[src/rtl/act_pkg.sv]
// Shared types for the streaming activation unit: activation modes and the
// per-beat configuration captured alongside each input vector.
package act_pkg;

  localparam int ACT_DATA_WIDTH = 16;
  localparam int ACT_SHIFT_W    = 4;

  typedef enum logic [1:0] {
    ACT_RELU   = 2'b00,
    ACT_LEAKY  = 2'b01,
    ACT_CLIP   = 2'b10,
    ACT_BYPASS = 2'b11
  } act_mode_e;

  typedef struct packed {
    act_mode_e                          mode;
    logic [ACT_SHIFT_W-1:0]             leak_shift;
    logic signed [ACT_DATA_WIDTH-1:0]   clip_max;
  } act_cfg_t;

endpackage

[src/rtl/act_lane.sv]
// One combinational activation lane; also flags negative inputs and
// CLIP-mode inputs above the ceiling for the optional statistics counters.
module act_lane
  import act_pkg::*;
#(
  parameter int DATA_WIDTH = ACT_DATA_WIDTH
) (
  input  logic signed [DATA_WIDTH-1:0] x,
  input  act_cfg_t                     cfg,
  output logic signed [DATA_WIDTH-1:0] y,
  output logic                         is_neg,
  output logic                         is_clip
);

  localparam logic signed [DATA_WIDTH-1:0] ZERO = '0;

  logic signed [DATA_WIDTH-1:0] cmax;

  assign cmax    = cfg.clip_max;
  assign is_neg  = (x < ZERO);
  assign is_clip = (cfg.mode == ACT_CLIP) && (x > cmax);

  // A non-positive ceiling forces CLIP results to zero rather than passing it through.
  always_comb begin
    y = x;
    case (cfg.mode)
      ACT_RELU:  y = (x > ZERO) ? x : ZERO;
      ACT_LEAKY: y = (x >= ZERO) ? x : (x >>> cfg.leak_shift);
      ACT_CLIP: begin
        if ((x <= ZERO) || (cmax <= ZERO)) y = ZERO;
        else if (x > cmax)                 y = cmax;
        else                               y = x;
      end
      default:   y = x;
    endcase
  end

endmodule

[src/rtl/act_stream.sv]
// Two-stage stallable activation pipeline with valid/ready handshakes.
// Define ACT_STATS_EN to add the saturating neg_cnt/clip_cnt statistics.
module act_stream
  import act_pkg::*;
#(
  parameter int VEC_SIZE   = 4,
  parameter int DATA_WIDTH = ACT_DATA_WIDTH,
  parameter int FIXED_PNT  = 8,
  parameter int SHIFT_W    = ACT_SHIFT_W,
  parameter int CNT_WIDTH  = 32
) (
  input  logic                         clk,
  input  logic                         rst_n,
  input  logic                         in_valid,
  output logic                         in_ready,
  input  logic signed [DATA_WIDTH-1:0] in_vec [VEC_SIZE],
  input  act_mode_e                    mode,
  input  logic [SHIFT_W-1:0]           leak_shift,
  input  logic signed [DATA_WIDTH-1:0] clip_max,
  output logic                         out_valid,
  input  logic                         out_ready,
  output logic signed [DATA_WIDTH-1:0] out_vec [VEC_SIZE]
`ifdef ACT_STATS_EN
  ,
  input  logic                         stats_clr,
  output logic [CNT_WIDTH-1:0]         neg_cnt,
  output logic [CNT_WIDTH-1:0]         clip_cnt
`endif
);

  // The config struct has fixed package widths, so reject mismatched overrides.
  if (DATA_WIDTH != ACT_DATA_WIDTH || SHIFT_W != ACT_SHIFT_W ||
      FIXED_PNT >= DATA_WIDTH || CNT_WIDTH < 1) begin : g_bad_cfg
    $error("act_stream: unsupported parameter combination");
  end

  logic                         s1_valid, s2_valid, adv1, adv2;
  logic signed [DATA_WIDTH-1:0] s1_vec [VEC_SIZE];
  act_cfg_t                     s1_cfg;
  logic signed [DATA_WIDTH-1:0] lane_y [VEC_SIZE];
  logic [VEC_SIZE-1:0]          lane_neg, lane_clip;
  logic signed [DATA_WIDTH-1:0] s2_vec [VEC_SIZE];

  assign adv2      = s1_valid & (~s2_valid | out_ready);
  assign adv1      = ~s1_valid | adv2;
  assign in_ready  = adv1;
  assign out_valid = s2_valid;
  assign out_vec   = s2_vec;

  always_ff @(posedge clk or negedge rst_n) begin
    if (!rst_n) begin
      s1_valid <= 1'b0;
      s1_cfg   <= '0;
      for (int i = 0; i < VEC_SIZE; i++) s1_vec[i] <= '0;
    end else if (adv1) begin
      s1_valid <= in_valid;
      if (in_valid) begin
        s1_vec <= in_vec;
        s1_cfg <= '{mode: mode, leak_shift: leak_shift, clip_max: clip_max};
      end
    end
  end

  for (genvar g = 0; g < VEC_SIZE; g++) begin : g_lane
    act_lane #(.DATA_WIDTH(DATA_WIDTH)) u_lane (
      .x       (s1_vec[g]),
      .cfg     (s1_cfg),
      .y       (lane_y[g]),
      .is_neg  (lane_neg[g]),
      .is_clip (lane_clip[g])
    );
  end

  // S2 drains on an output transfer even when S1 has nothing to hand over.
  always_ff @(posedge clk or negedge rst_n) begin
    if (!rst_n) begin
      s2_valid <= 1'b0;
      for (int i = 0; i < VEC_SIZE; i++) s2_vec[i] <= '0;
    end else if (adv2) begin
      s2_valid <= 1'b1;
      s2_vec   <= lane_y;
    end else if (out_ready) begin
      s2_valid <= 1'b0;
    end
  end

`ifdef ACT_STATS_EN
  localparam int NW = $clog2(VEC_SIZE + 1);

  logic [NW-1:0]        lane_neg_n, lane_clip_n, s2_neg_n, s2_clip_n;
  logic [CNT_WIDTH:0]   neg_sum, clip_sum;

  always_comb begin
    lane_neg_n  = '0;
    lane_clip_n = '0;
    for (int i = 0; i < VEC_SIZE; i++) begin
      lane_neg_n  = lane_neg_n  + NW'(lane_neg[i]);
      lane_clip_n = lane_clip_n + NW'(lane_clip[i]);
    end
  end

  // Lane flags travel with the beat so counts land exactly on its output transfer.
  always_ff @(posedge clk or negedge rst_n) begin
    if (!rst_n) begin
      s2_neg_n  <= '0;
      s2_clip_n <= '0;
    end else if (adv2) begin
      s2_neg_n  <= lane_neg_n;
      s2_clip_n <= lane_clip_n;
    end
  end

  assign neg_sum  = {1'b0, neg_cnt}  + (CNT_WIDTH+1)'(s2_neg_n);
  assign clip_sum = {1'b0, clip_cnt} + (CNT_WIDTH+1)'(s2_clip_n);

  always_ff @(posedge clk or negedge rst_n) begin
    if (!rst_n) begin
      neg_cnt  <= '0;
      clip_cnt <= '0;
    end else if (stats_clr) begin
      neg_cnt  <= '0;
      clip_cnt <= '0;
    end else if (s2_valid && out_ready) begin
      neg_cnt  <= neg_sum[CNT_WIDTH]  ? '1 : neg_sum[CNT_WIDTH-1:0];
      clip_cnt <= clip_sum[CNT_WIDTH] ? '1 : clip_sum[CNT_WIDTH-1:0];
    end
  end
`else
  logic unused_stats;
  assign unused_stats = ^{lane_neg, lane_clip};
`endif

endmodule

[config.mk]
export PLATFORM = ihp-sg13g2
export DESIGN_NAME = act_stream
export DESIGN_NICKNAME = d
export VERILOG_FILES = /design/src/rtl/act_pkg.sv /design/src/rtl/act_lane.sv /design/src/rtl/act_stream.sv
export SDC_FILE = /design/constraint.sdc
export NUM_CORES = 1
export LEC_CHECK = 0
export BUFFER_PORTS_ARGS = -buffer_cell sg13g2_buf_1
export CAP_MARGIN = 30
export CORE_MARGIN = 20
export CORE_UTILIZATION = 59
export CTS_CLUSTER_DIAMETER = 30
export DETAILED_ROUTE_END_ITERATION = 10
export PLACE_DENSITY = 0.78
export SYNTH_ARGS = -nofsm -noshare
export SYNTH_HDL_FRONTEND = slang
export SYNTH_SLANG_ARGS = --single-unit
[constraint.sdc]
create_clock -name clk -period 2 [get_ports clk]
set_input_delay 0.4 -clock clk [delete_from_list [all_inputs] [get_ports clk]]
set_output_delay 0.4 -clock clk [all_outputs]
set_load 0.01 [all_outputs]
Word level (Yosys, flattened, before mapping)
Index checks and enable logic that the tools add are counted.
Widths: inputs -> output; s select.
- output and inout bits: 66
- register bits after elaboration: 152
- multiplexer cells: 22
- shift-type cells: 4
- $lt $le $gt $ge: 17
- bitwise gates (word level): 5
- equality and inequality tests: 2
- reduce and logical (&&, ||, !) cells: 7
- operators with widths (cell ; count):
    $mux 16 ; 16
    $pmux 16 s3 ; 4
    $le 16x1->1 const B ; 5
    $ge 16x1->1 const B ; 4
    $gt 16x1->1 const B ; 4
    $gt 16x16->1 ; 4
    $sshr 16x4->16 ; 4
    $logic_or 1x1->1 ; 4
    $eq 2x1->1 const B ; 1
    $eq 2x2->1 const B ; 1
    $logic_not 2->1 ; 1
    $mux 1 ; 2
    $not 1->1 ; 2
    $or 1x1->1 ; 2
    $reduce_and 2->1 ; 1
    $reduce_bool 2->1 ; 1
    $and 1x1->1 ; 1

Logic depth before layout (Yosys ltp)
Gate-level depths: netlist of the first run.
- depth in word-level cells: 5
- depth in mapped cells: 13
- mapped depth without buffers: 8

By module
Synthesis of the first run repeated with hierarchy kept, for this count alone.
- cells, all modules: 1372
- area total of the unflattened synthesis: 21514.6 µm²
- by module, submodules not included (module ; area an instance (µm²) ; cells each ; times used):
    act_lane ; 2723.3 ; 262 ; 4
    act_stream ; 10621.5 ; 324 ; 1

Worst setup path after synthesis of the first run
Ideal clock, no wire load.
- path type: reg-to-reg
- start point: register s1_cfg[13] (netlist name)
- end point: register s2_vec, in the netlist out_vec[27]
- required time: 1881 ps
- path slack: 426 ps
- period minus slack after synthesis: 1574 ps
- arrival time: 1455 ps
- library setup time: 119 ps
- cell stages (with the launch flop): 12
- path through: dfrbpq_1 buf_8 xor2_1 nor4_2 nand4_1 o21ai_1 buf_1 nor4_2 nor4_2 buf_8 mux2_1 a21o_1
- cells in the longest elaborated chain, start to end: 4
- elaborated cells on any way between the ends: 6
- classes of those cells: 2 x order compare; 3 x mux; 1 x reduce/logical
- RTL lines (element ; line ; RTL):
    from (decl) ; act_stream.sv:39 ; act_cfg_t s1_cfg;
    from (signal assigned) ; act_stream.sv:59 ; s1_cfg <= '{mode: mode, leak_shift: leak_shift, clip_max: clip_max};
    $gt 16x16->1 or $le 16x1->1 (tied branches) ; -- ;
    $mux 16 or $logic_or 1x1->1 (tied branches) ; act_lane.sv:31, act_lane.sv:30 ;
    $mux 16 * ; act_lane.sv:30 ; if ((x <= ZERO) || (cmax <= ZERO)) y = ZERO;
    $pmux 16 s3 * ; act_lane.sv:26 ; case (cfg.mode)
    to (signal assigned) ; act_stream.sv:81 ; s2_vec <= lane_y;
    to (decl) ; act_stream.sv:42 ; logic signed [DATA_WIDTH-1:0] s2_vec [VEC_SIZE];
Every way passes the cells marked *; elsewhere a longest branch is shown, timed or not.
A chain may end at the register's enable or synchronous reset.

Worst setup path in the final report of the first run
- start point: register s1_cfg[14] (netlist name)
- end point: register s2_vec, in the netlist out_vec[35]
Same word-level chain as after synthesis.

==> results of run 1 <==
[worst max-delay path, cell delays in order, from the launching register on]
cell	delay, ns
dfrbpq_1	0.22
buf_2	0.15
buf_1	0.13
xnor2_1	0.11
nand4_1	0.17
nor4_2	0.20
nand2_1	0.10
o21ai_1	0.10
or2_1	0.15
buf_2	0.16
mux2_1	0.19
a21o_1	0.13
[metal layers]
layer	global-route usage, %	vias up	wire, um
Metal1	-	6014	-
Metal3	22.9	944	27400
Metal4	2.06	44	7060
Metal2	35.6	6056	28200
Metal5	0.0690	-	312
[cell usage after synthesis (all sizes together), types with 12 or more instances]
| master | count |
|---|---|
| mux4 | 26 |
| a221oi | 47 |
| xnor2 | 14 |
| or2 | 25 |
| nor3 | 28 |
| nand2 | 112 |
| a22oi | 41 |
| and2 | 12 |
| dfrbpq | 152 |
| nor4 | 27 |
| nor2b | 44 |
| nand2b | 78 |
| a21oi | 72 |
| inv | 66 |
| a21o | 22 |
| o21ai | 133 |
| buf | 206 |
| nor2 | 72 |
| nand4 | 29 |
| nand3 | 48 |
| xor2 | 13 |
| mux2 | 215 |
[path summary, 6_finish.rpt]
path	start	cells past startpoint	to
max	s1_cfg[14]$_DFFE_PN0P_	11	out_vec[35]$_DFFE_PN0P_
min	in_valid	2	s1_valid$_DFFE_PN0P_
max reg2reg	s1_cfg[14]$_DFFE_PN0P_	11	out_vec[35]$_DFFE_PN0P_
min reg2reg	out_vec[52]$_DFFE_PN0P_	2	out_vec[52]$_DFFE_PN0P_
max in group asynchronous	rst_n	3	s1_cfg[16]$_DFFE_PN0P_
min in group asynchronous	rst_n	2	s1_cfg[10]$_DFFE_PN0P_
[registers in the layout (all words and copies together), names as in the netlist]
name       flops
s1_vec        64
s1_cfg        22
s1_valid       1
out_valid      1
out_vec       64
[through the flow]
step / setup slack [ns] / util (%) / instances / hold slack [ns]
6_report: 0.0859 / 68.3 / 1790 / 0.192
2_1_floorplan: 0.426 / - / 1508 / 0.283
5_1_grt: -0.00197 / 68.3 / 1790 / 0.159
3_5_place_dp: 0.0756 / 64.0 / 1727 / 0.290
3_3_place_gp: 0.138 / 64.0 / 1727 / 0.287
4_1_cts: 0.0457 / 68.1 / 1784 / 0.171
[logic make-up after synthesis]
| kind of cell | synth area share (%) |
|---|---|
| AO/OA/AOI/OAI | 14.4 |
| XOR/XNOR | 1.73 |
| buffers and inverters | 9.65 |
| flip-flops | 32.9 |
| multiplexers | 21.6 |
| AND/OR/NAND/NOR | 19.8 |
[what timing repair did]
action	4_1_cts	5_1_grt
endpoints found under the setup margin	0	34
setup buffers	0	6
resized for setup	0	7
hold endpoints to repair	0	0
[final cells by class]
type | instances | share of cell area, %
clock buffer | 49 | 5.85
clock inverter | 8 | 0.169
inverter | 66 | 1.40
timing repair buffer | 431 | 12.9
multi-input combinational | 1084 | 50.7
sequential | 152 | 29.0
[power breakdown]
group / internal [mW] / switching, mW
sequential: 4.85 / 0.436
clock: 2.38 / 1.11
combinational: 1.89 / 2.27
total: 9.12 / 3.82
==> run_results.csv, run 1 <==
group,metric,value,unit
run_status,status,"finished with violations",
run_status,violated_checks,"fanout limit",
power_and_ir_drop,p_total,12.9,mW
cells_and_area,final_cell_mix,"buf_1, mux2_1, dfrbpq_1, o21ai_1, nand2_1",
synthesis,postSynthNetCount,1598,
floorplanning,tapcell.inserted,0,
hold_path,hold_path.class,"in2reg",
synthesis,synth_top_cells_by_area,"dfrbpq_1, mux2_1, o21ai_1, mux4_1, buf_1",
clock_network,clk_pin_slew,0.03,ns
synthesis,synth_area,22700,um^2
clock_network,clock_sink_count,152,
cells_and_area,storage_element_area,7450,um^2
timing,fanout_violations,1,
detailed_routing,drt_pass1_iterations,5,
floorplanning,core-area,37700,um^2
clock_network,cts_hold_repair_buffers,0,
detailed_routing,totalWireLength,63.0,mm
synthesis,synthFlopType,"dfrbpq_1",
cells_and_area,post_route_cells_drive_above_1_share,6.42,%
detailed_routing,ant_nets,0,
setup_path,crit_path_max_fanout,8,
setup_path,r2r_slack,0.09,ns
synthesis,synth.yosys.warnings,1,
grt,grt_start_max_net_pins,17,
timing,max_freq,522,MHz
placed_design,io_buffer_count,155,
clock_network,cts_made_buffers,49,
timing,layout_worst_path_cycle_share,95.7,%
grt,vias_in_the_first_global_route,12512,
cells_and_area,synthToLayoutAreaGrowth,13.5,%
grt,grt-ovfl-total,0,
timing,final.min_clock_period,1.91,ns
timing,timing_hold_violations_final,0,
setup_path,timing.setup.critical_path_class,"reg2reg",
floorplanning,die-area,55700,um^2
placed_design,finalWeightedCongestion,0.567,
grt,grt_first_pass_wirelength,93.3,mm
grt,grt_antenna_before_repair,0,
detailed_routing,drcViolationCount,0,
synthesis,synthesis.instances,1508,
cells_and_area,layout_commonest_cell,"buf_1",
clock_network,clkLatencyLatePin,0.38,ns
synthesis,postSynthRegisterBits,152,
setup_path,critical_path_required,2.26,ns
floorplanning,initial_core_util,60.2,%
floorplanning,floorplan.rows,51,
setup_path,startpoint_type,"flop",
floorplanning,number_of_placed_i_o_pins,156,
cells_and_area,nNetsFinal,1874,
power_and_ir_drop,p_per_cell_area,503,nW/um^2
synthesis,synth.yosys.seq_area_share,32.9,%
clock_network,clock-root-buffer,"buf_8",
synthesis,avgSynthCellArea,15.0,um^2
timing,worst_slew_pin_slew,0.434,ns
synthesis,synth_largest_area_cell,"dfrbpq_1",
synthesis,synth.top_cell.area_share,32.9,%
clock_network,ctsLongestPathBuffers,3,
cells_and_area,area_of_the_multi_input_gates,13000,um^2
power_and_ir_drop,peakVddDrop,10100,uV
timing,final.setup_skew,0.00726,ns
setup_path,crit_path_end_kind,"flop",
cells_and_area,layout.filler_cells,1815,
detailed_routing,routedWlPerCell,35.2,um
timing,timing.final.setup_violations,0,
clock_network,htree_levels,5,
run,cap_viol_max_count,0,
cells_and_area,count_of_inserted_antenna_diode_cells,0,
detailed_routing,vias,13058,
detailed_routing,drtIter0Drc,1256,
floorplanning,die_h,236,um
floorplanning,die_w,236,um
cells_and_area,postLayoutCellArea,25700,um^2
timing,timing_max_transition_violations_final,0,
timing,tns,0,ns
placed_design,place_area,24100,um^2
synthesis,synth.lib_cells_used.distinct,34,
clock_network,tritoncts,"done",
power_and_ir_drop,p_leak,916,nW
grt,grtUsageTotal,14.8,%
setup_path,worst-endpoint-arrival,2.17,ns
detailed_routing,routed_via_density,7.29,
timing,worst_slew_margin_rel,82.7,%
placed_design,hpwl,49.9,mm
(Power assumes the default switching activity.)
==> run 2: changes to the inputs <==
Clock period 2 ns to 2.47 ns, I/O delays scaled along.
==> run 2 against run 1 <==
Against the previous run: the run still ends with fanout limit unresolved; clock-buffer cell count is the same; critical path depth decreased by 1; core utilization is 1.2 points lower; setup slack gained 0.11 ns; combinational power down 22%; critical path type unchanged; cell area is 1.7% lower; sequential share of layout area up 0.47 points; cell count down 2.4%.
==> run_results.csv, run 2 (synthesis results as in run 1) <==
group,metric,value,unit
run_status,status,"finished with violations",
run_status,violated_checks,"fanout limit",
detailed_routing,totalWireLength,61.0,mm
floorplanning,die_w,236,um
floorplanning,tapcell.inserted,0,
grt,grt_first_pass_wirelength,90.1,mm
power_and_ir_drop,total_switching_power,3.06,mW
cells_and_area,stdcell_count,1747,
power_and_ir_drop,power_frac_seq,41.4,%
setup_path,worst_setup_path_startpoint,"s1_cfg[10]$_DFFE_PN0P_",
placed_design,place_worst_setup_slack,0.329,ns
setup_path,crit_path_top_delay_cell,"dfrbpq_1",
clock_network,cts_hold_repair_buffers,0,
timing,fanout_violations,1,
timing,final.min_clock_period,2.27,ns
placed_design,dp.cells,1690,
power_and_ir_drop,power_frac_clock,27.5,%
power_and_ir_drop,p_per_cell_area,410,nW/um^2
setup_path,crit_path_max_fanout,8,
timing,final.setup_skew,0.00968,ns
setup_path,critical_path.most_common_cell,"nand4_1",
detailed_routing,routed_via_density,7.36,
hold_path,hold_start,"in_valid",
clock_network,clk_pin_slew,0.03,ns
placed_design,finalWeightedCongestion,0.556,
floorplanning,core-area,37700,um^2
setup_path,critical-path-max-stage-delay,0.34,ns
timing,worst_slack_setup_final,0.201,ns
power_and_ir_drop,sw_frac_of_total,29.5,%
detailed_routing,routedWlPerCell,34.9,um
power_and_ir_drop,combPwrFrac,31.1,%
cells_and_area,count_of_inserted_antenna_diode_cells,0,
setup_path,critical_path_required,2.72,ns
cells_and_area,post_route_cells_drive_above_1_share,4.46,%
setup_path,crit_path_end_kind,"flop",
timing,tns,0,ns
timing,timing_max_transition_violations_final,0,
power_and_ir_drop,p_leak,928,nW
clock_network,ctsLongestPathBuffers,3,
timing,worst_slew_pin_slew,0.707,ns
detailed_routing,drcViolationCount,0,
setup_path,startpoint_type,"flop",
grt,grt_start_max_net_pins,17,
floorplanning,die_h,236,um
grt,vias_in_the_first_global_route,12254,
timing,timing_hold_violations_final,0,
hold_path,worstHoldPathCells,2,
run,cap_viol_max_count,0,
power_and_ir_drop,intPower,7.32,mW
setup_path,rr_endpoint,"out_vec[14]$_DFFE_PN0P_",
hold_path,min_delay_worst_endpoint,"s1_valid$_DFFE_PN0P_",
grt,grt-ovfl-total,0,
cells_and_area,postLayoutCoreUtil,67.2,%
setup_path,worstRegToRegCells,10,
placed_design,hpwl,47.7,mm
grt,grt_antenna_before_repair,0,
grt,grtUsageTotal,14.2,%
cells_and_area,final_cell_mix,"buf_1, mux2_1, dfrbpq_1, o21ai_1, nand2_1",
timing,worst_slew_margin_rel,71.8,%
clock_network,clock_sink_count,152,
cells_and_area,synthToLayoutAreaGrowth,11.6,%
power_and_ir_drop,p_total,10.4,mW
setup_path,timing.setup.critical_path_class,"reg2reg",
floorplanning,number_of_placed_i_o_pins,156,
power_and_ir_drop,peakVddDrop,11400,uV
setup_path,path_cells,"buf_1 > xnor2_1 > nand4_1 > nor2_1 > nand4_1 > nand4_1 > nor2b_1 > buf_1 > mux2_1 > o21ai_1",
clock_network,clkLatencyLatePin,0.38,ns
clock_network,post_cts_resized,0,
detailed_routing,ant_nets,0,
timing,timing.final.setup_violations,0,
clock_network,clock-root-buffer,"buf_8",
floorplanning,initial_core_util,60.2,%
hold_path,hold_path.class,"in2reg",
timing,layout_worst_path_cycle_share,91.9,%
floorplanning,floorplan.rows,51,
floorplanning,die-area,55700,um^2
detailed_routing,vias,12860,
setup_path,worst-endpoint-arrival,2.52,ns
clock_network,cts_made_buffers,49,
setup_path,reg_to_reg_startpoint,"s1_cfg[10]$_DFFE_PN0P_",
cells_and_area,layout_commonest_cell,"buf_1",
timing,setup_repair_after_global_routing_missed_its_margin,"false",
detailed_routing,drtIter0Drc,1311,
clock_network,postCtsSetupBuffers,0,
timing,max_freq,441,MHz
placed_design,io_buffer_count,155,
detailed_routing,drt_pass1_iterations,5,
clock_network,htree_levels,5,
clock_network,tritoncts,"done",
cells_and_area,nNetsFinal,1831,
setup_path,r2r_slack,0.20,ns
run 2: cell types whose count changed in the layout (fill, tap and decap cells not counted), moves of 2 or more:
cell,delta
buf_1,-12
dfrbpq_2,-3
buf_4,-2
buf_2,-27
dfrbpq_1,+3
buf_8,-2
run 2: worst max-delay path, delay by kind of cell, from the launching register on:
| family | cells | cell delay [ns] |
|---|---|---|
| AO/OA/AOI/OAI | 1 | 0.08 |
| XOR/XNOR | 1 | 0.15 |
| buffers and inverters | 2 | 0.56 |
| flip-flops | 1 | 0.34 |
| multiplexers | 1 | 0.24 |
| AND/OR/NAND/NOR | 5 | 0.76 |
run 2: metrics by stage:
step	hold slack, ns	area, um^2
finish	0.290	25300
global route	0.270	25300
CTS	0.270	25300
detailed placement	0.289	23700
global placement	0.286	23700
floorplan	0.283	22700
run 2: cell type report:
cell class                 count  area, um^2
timing repair buffer         388        2920
inverter                      66         359
sequential                   152        7450
fill                        1886       12400
multi-input combinational   1084       13000
clock buffer                  49        1500
clock inverter                 8        43.5
run 2: metal layers:
| layer | GRT usage [%] | routed length, um | vias to the layer above |
|---|---|---|---|
| Metal4 | 1.45 | 6570 | 57 |
| Metal5 | 0 | 330 | - |
| Metal2 | 34.5 | 27100 | 5997 |
| Metal3 | 22.5 | 27000 | 898 |
| Metal1 | - | - | 5908 |
run 2: worst max path at each step:
| stage | slack (ns) | endpoint | depth (start not counted) |
|---|---|---|---|
| after floorplan | 0.90 | out_vec[27]$_DFFE_PN0P_ | 11 |
| after CTS | 0.27 | out_vec[11]$_DFFE_PN0P_ | 10 |
| after global placement | 0.41 | out_vec[11]$_DFFE_PN0P_ | 10 |
| after global routing | 0.1 | out_vec[12]$_DFFE_PN0P_ | 10 |
| final | 0.20 | out_vec[14]$_DFFE_PN0P_ | 10 |
| after detailed placement | 0.33 | out_vec[11]$_DFFE_PN0P_ | 10 |
run 2: power groups by stage:
stage / Sequential [mW] / Combinational, mW / Clock, mW
5_1_grt: 4.35 / 3.47 / 2.96
3_3_place_gp: 4.30 / 3.08 / 0
4_1_cts: 4.30 / 3.17 / 2.84
6_report: 4.30 / 3.23 / 2.85
2_1_floorplan: 4.12 / 2.44 / 0
3_5_place_dp: 4.31 / 3.14 / 0
==> run 3: changes to the inputs <==
Settings changed: PLACE_DENSITY 0.78 to not set, PLACE_DENSITY_LB_ADDON set to 0.3.
==> run 3 against run 2 <==
Against the previous run: cell count is 0.11% higher; flip-flop and latch count unchanged; clock-buffer cell count stayed put; the flow still finishes with violations (fanout limit); critical path depth down 1; register-to-register slack worse by 0.08 ns; combinational power is 1% higher; die area unchanged; critical path type unchanged; critical endpoint is now out_vec[52]$_DFFE_PN0P_; sequential share of layout area is essentially flat; non-clock buffer count up 2; first-iteration DRC count decreased by 7.9%.
==> run_results.csv, run 3 (synthesis results as in run 1) <==
group,metric,value,unit
clock_network,ctsLongestPathBuffers,3,
hold_path,hold_path.class,"in2reg",
timing,worst_slew_margin_rel,77.3,%
grt,grtUsageTotal,14.6,%
run,cap_viol_max_count,0,
power_and_ir_drop,power_frac_seq,41.2,%
power_and_ir_drop,power_frac_clock,27.4,%
cells_and_area,layout.filler_cells,1879,
timing,timing_max_transition_violations_final,0,
grt,grt_antenna_before_repair,0,
setup_path,crit_buf_inv,2,
setup_path,timing.setup.critical_path_class,"reg2reg",
timing,setup_repair_after_global_routing_missed_its_margin,"false",
placed_design,hpwl,48.5,mm
detailed_routing,totalWireLength,62.1,mm
cells_and_area,area_of_the_multi_input_gates,13000,um^2
cells_and_area,count_of_inserted_antenna_diode_cells,0,
clock_network,htree_levels,5,
cells_and_area,stdcell_count,1749,
placed_design,dp.cells,1692,
floorplanning,initial_core_util,60.2,%
timing,final.min_clock_period,2.35,ns
power_and_ir_drop,sw_frac_of_total,29.6,%
detailed_routing,drcViolationCount,0,
detailed_routing,routed_via_density,7.32,
run_status,status,"finished with violations",
floorplanning,floorplan.rows,51,
power_and_ir_drop,p_per_cell_area,411,nW/um^2
grt,grt_first_pass_wirelength,92.5,mm
power_and_ir_drop,peakVddDrop,18400,uV
power_and_ir_drop,combPwrFrac,31.4,%
placed_design,place_area,23700,um^2
placed_design,finalWeightedCongestion,0.544,
cells_and_area,nNetsFinal,1833,
detailed_routing,drtIter0Drc,1207,
clock_network,post_cts_resized,0,
clock_network,clkLatencyLatePin,0.38,ns
detailed_routing,routedWlPerCell,35.5,um
power_and_ir_drop,p_leak,928,nW
cells_and_area,post_route_cells_drive_above_1_share,4.69,%
timing,timing.final.setup_violations,0,
setup_path,worst_path_dominant_cell_family,"simple AND/OR/NAND/NOR gates",
clock_network,cts_made_buffers,49,
setup_path,worst-endpoint-arrival,2.59,ns
setup_path,path_cells,"buf_1 > nor4_1 > nand4_1 > nand3b_1 > nor2_1 > buf_1 > nand2_1 > mux2_1 > a22oi_1",
setup_path,crit_path_max_fanout,8,
timing,layout_worst_path_cycle_share,95.0,%
detailed_routing,ant_nets,0,
floorplanning,tapcell.inserted,0,
setup_path,critical-path-max-stage-delay,0.46,ns
timing,fanout_violations,1,
setup_path,crit_path_top_delay_cell,"nor2_1",
clock_network,postCtsSetupBuffers,0,
cells_and_area,storage_element_area,7450,um^2
clock_network,clock_sink_count,152,
floorplanning,core-area,37700,um^2
floorplanning,die_w,236,um
setup_path,critical_path.most_common_cell,"buf_1",
timing,worst_slew_pin_slew,0.569,ns
cells_and_area,layout_commonest_cell,"buf_1",
clock_network,tritoncts,"done",
setup_path,startpoint_type,"flop",
timing,timing_hold_violations_final,0,
detailed_routing,drt_pass1_iterations,5,
grt,grt-ovfl-total,0,
cells_and_area,final_cell_mix,"buf_1, mux2_1, dfrbpq_1, o21ai_1, nand2_1",
setup_path,r2r_slack,0.12,ns
clock_network,clk_pin_slew,0.03,ns
timing,tns,0,ns
clock_network,clock-root-buffer,"buf_8",
setup_path,crit_path_end_kind,"flop",
grt,grt_start_max_net_pins,17,
cells_and_area,synthToLayoutAreaGrowth,11.7,%
setup_path,critical_path_required,2.71,ns
grt,vias_in_the_first_global_route,12520,
floorplanning,die-area,55700,um^2
power_and_ir_drop,total_switching_power,3.07,mW
timing,hold-worst-slack,0.288,ns
power_and_ir_drop,intPower,7.32,mW
run_status,violated_checks,"fanout limit",
cells_and_area,postLayoutCellArea,25300,um^2
floorplanning,number_of_placed_i_o_pins,156,
detailed_routing,vias,12800,
timing,final.setup_skew,0.0102,ns
placed_design,io_buffer_count,155,
clock_network,cts_hold_repair_buffers,0,
timing,max_freq,426,MHz
floorplanning,die_h,236,um
## run 3: cell types whose count changed in the layout (fill, tap and decap cells not counted), sizes merged
cell  previous run  this run
buf            437       439
## run 3: path summary, 6_finish.rpt
check / depth (start not counted) / start / end
setup reg to reg: 9 / s1_cfg[9]$_DFFE_PN0P_ / out_vec[52]$_DFFE_PN0P_
min in group asynchronous: 2 / rst_n / s1_vec[39]$_DFFE_PN0P_
hold reg to reg: 2 / out_vec[58]$_DFFE_PN0P_ / out_vec[58]$_DFFE_PN0P_
setup / recovery: 9 / s1_cfg[9]$_DFFE_PN0P_ / out_vec[52]$_DFFE_PN0P_
hold / removal: 2 / in_valid / s1_valid$_DFFE_PN0P_
max in group asynchronous: 4 / rst_n / out_vec[44]$_DFFE_PN0P_
## run 3: per-stage QoR
step | utilization (%) | power [mW] | setup WS [ns]
finish | 67.2 | 10.4 | 0.124
global route | 67.2 | 10.8 | 0.0196
CTS | 67.2 | 10.3 | 0.177
detailed placement | 63.1 | 7.46 | 0.213
global placement | 63.1 | 7.39 | 0.237
floorplan | - | 6.56 | 0.896
## run 3: final cells by class
cell class | count | area share [%]
repair buffers | 390 | 11.5
multi-input cells | 1084 | 51.5
inverters | 66 | 1.42
clock inverters | 8 | 0.172
clock buffers | 49 | 5.95
flip-flops and latches | 152 | 29.4
## run 3: power by group through the flow
stage          Sequential [mW]  Combinational [mW]  Clock, mW
2_1_floorplan             4.12                2.44          0
3_3_place_gp              4.29                3.10          0
3_5_place_dp              4.30                3.16          0
4_1_cts                   4.28                3.19       2.84
5_1_grt                   4.33                3.50       2.95
6_report                  4.29                3.27       2.84
## run 3: layer usage
layer	GRT usage, %	routed length [um]
Metal2	34.8	28000
Metal4	2.01	6420
Metal3	23.0	27300
Metal5	0.0940	437
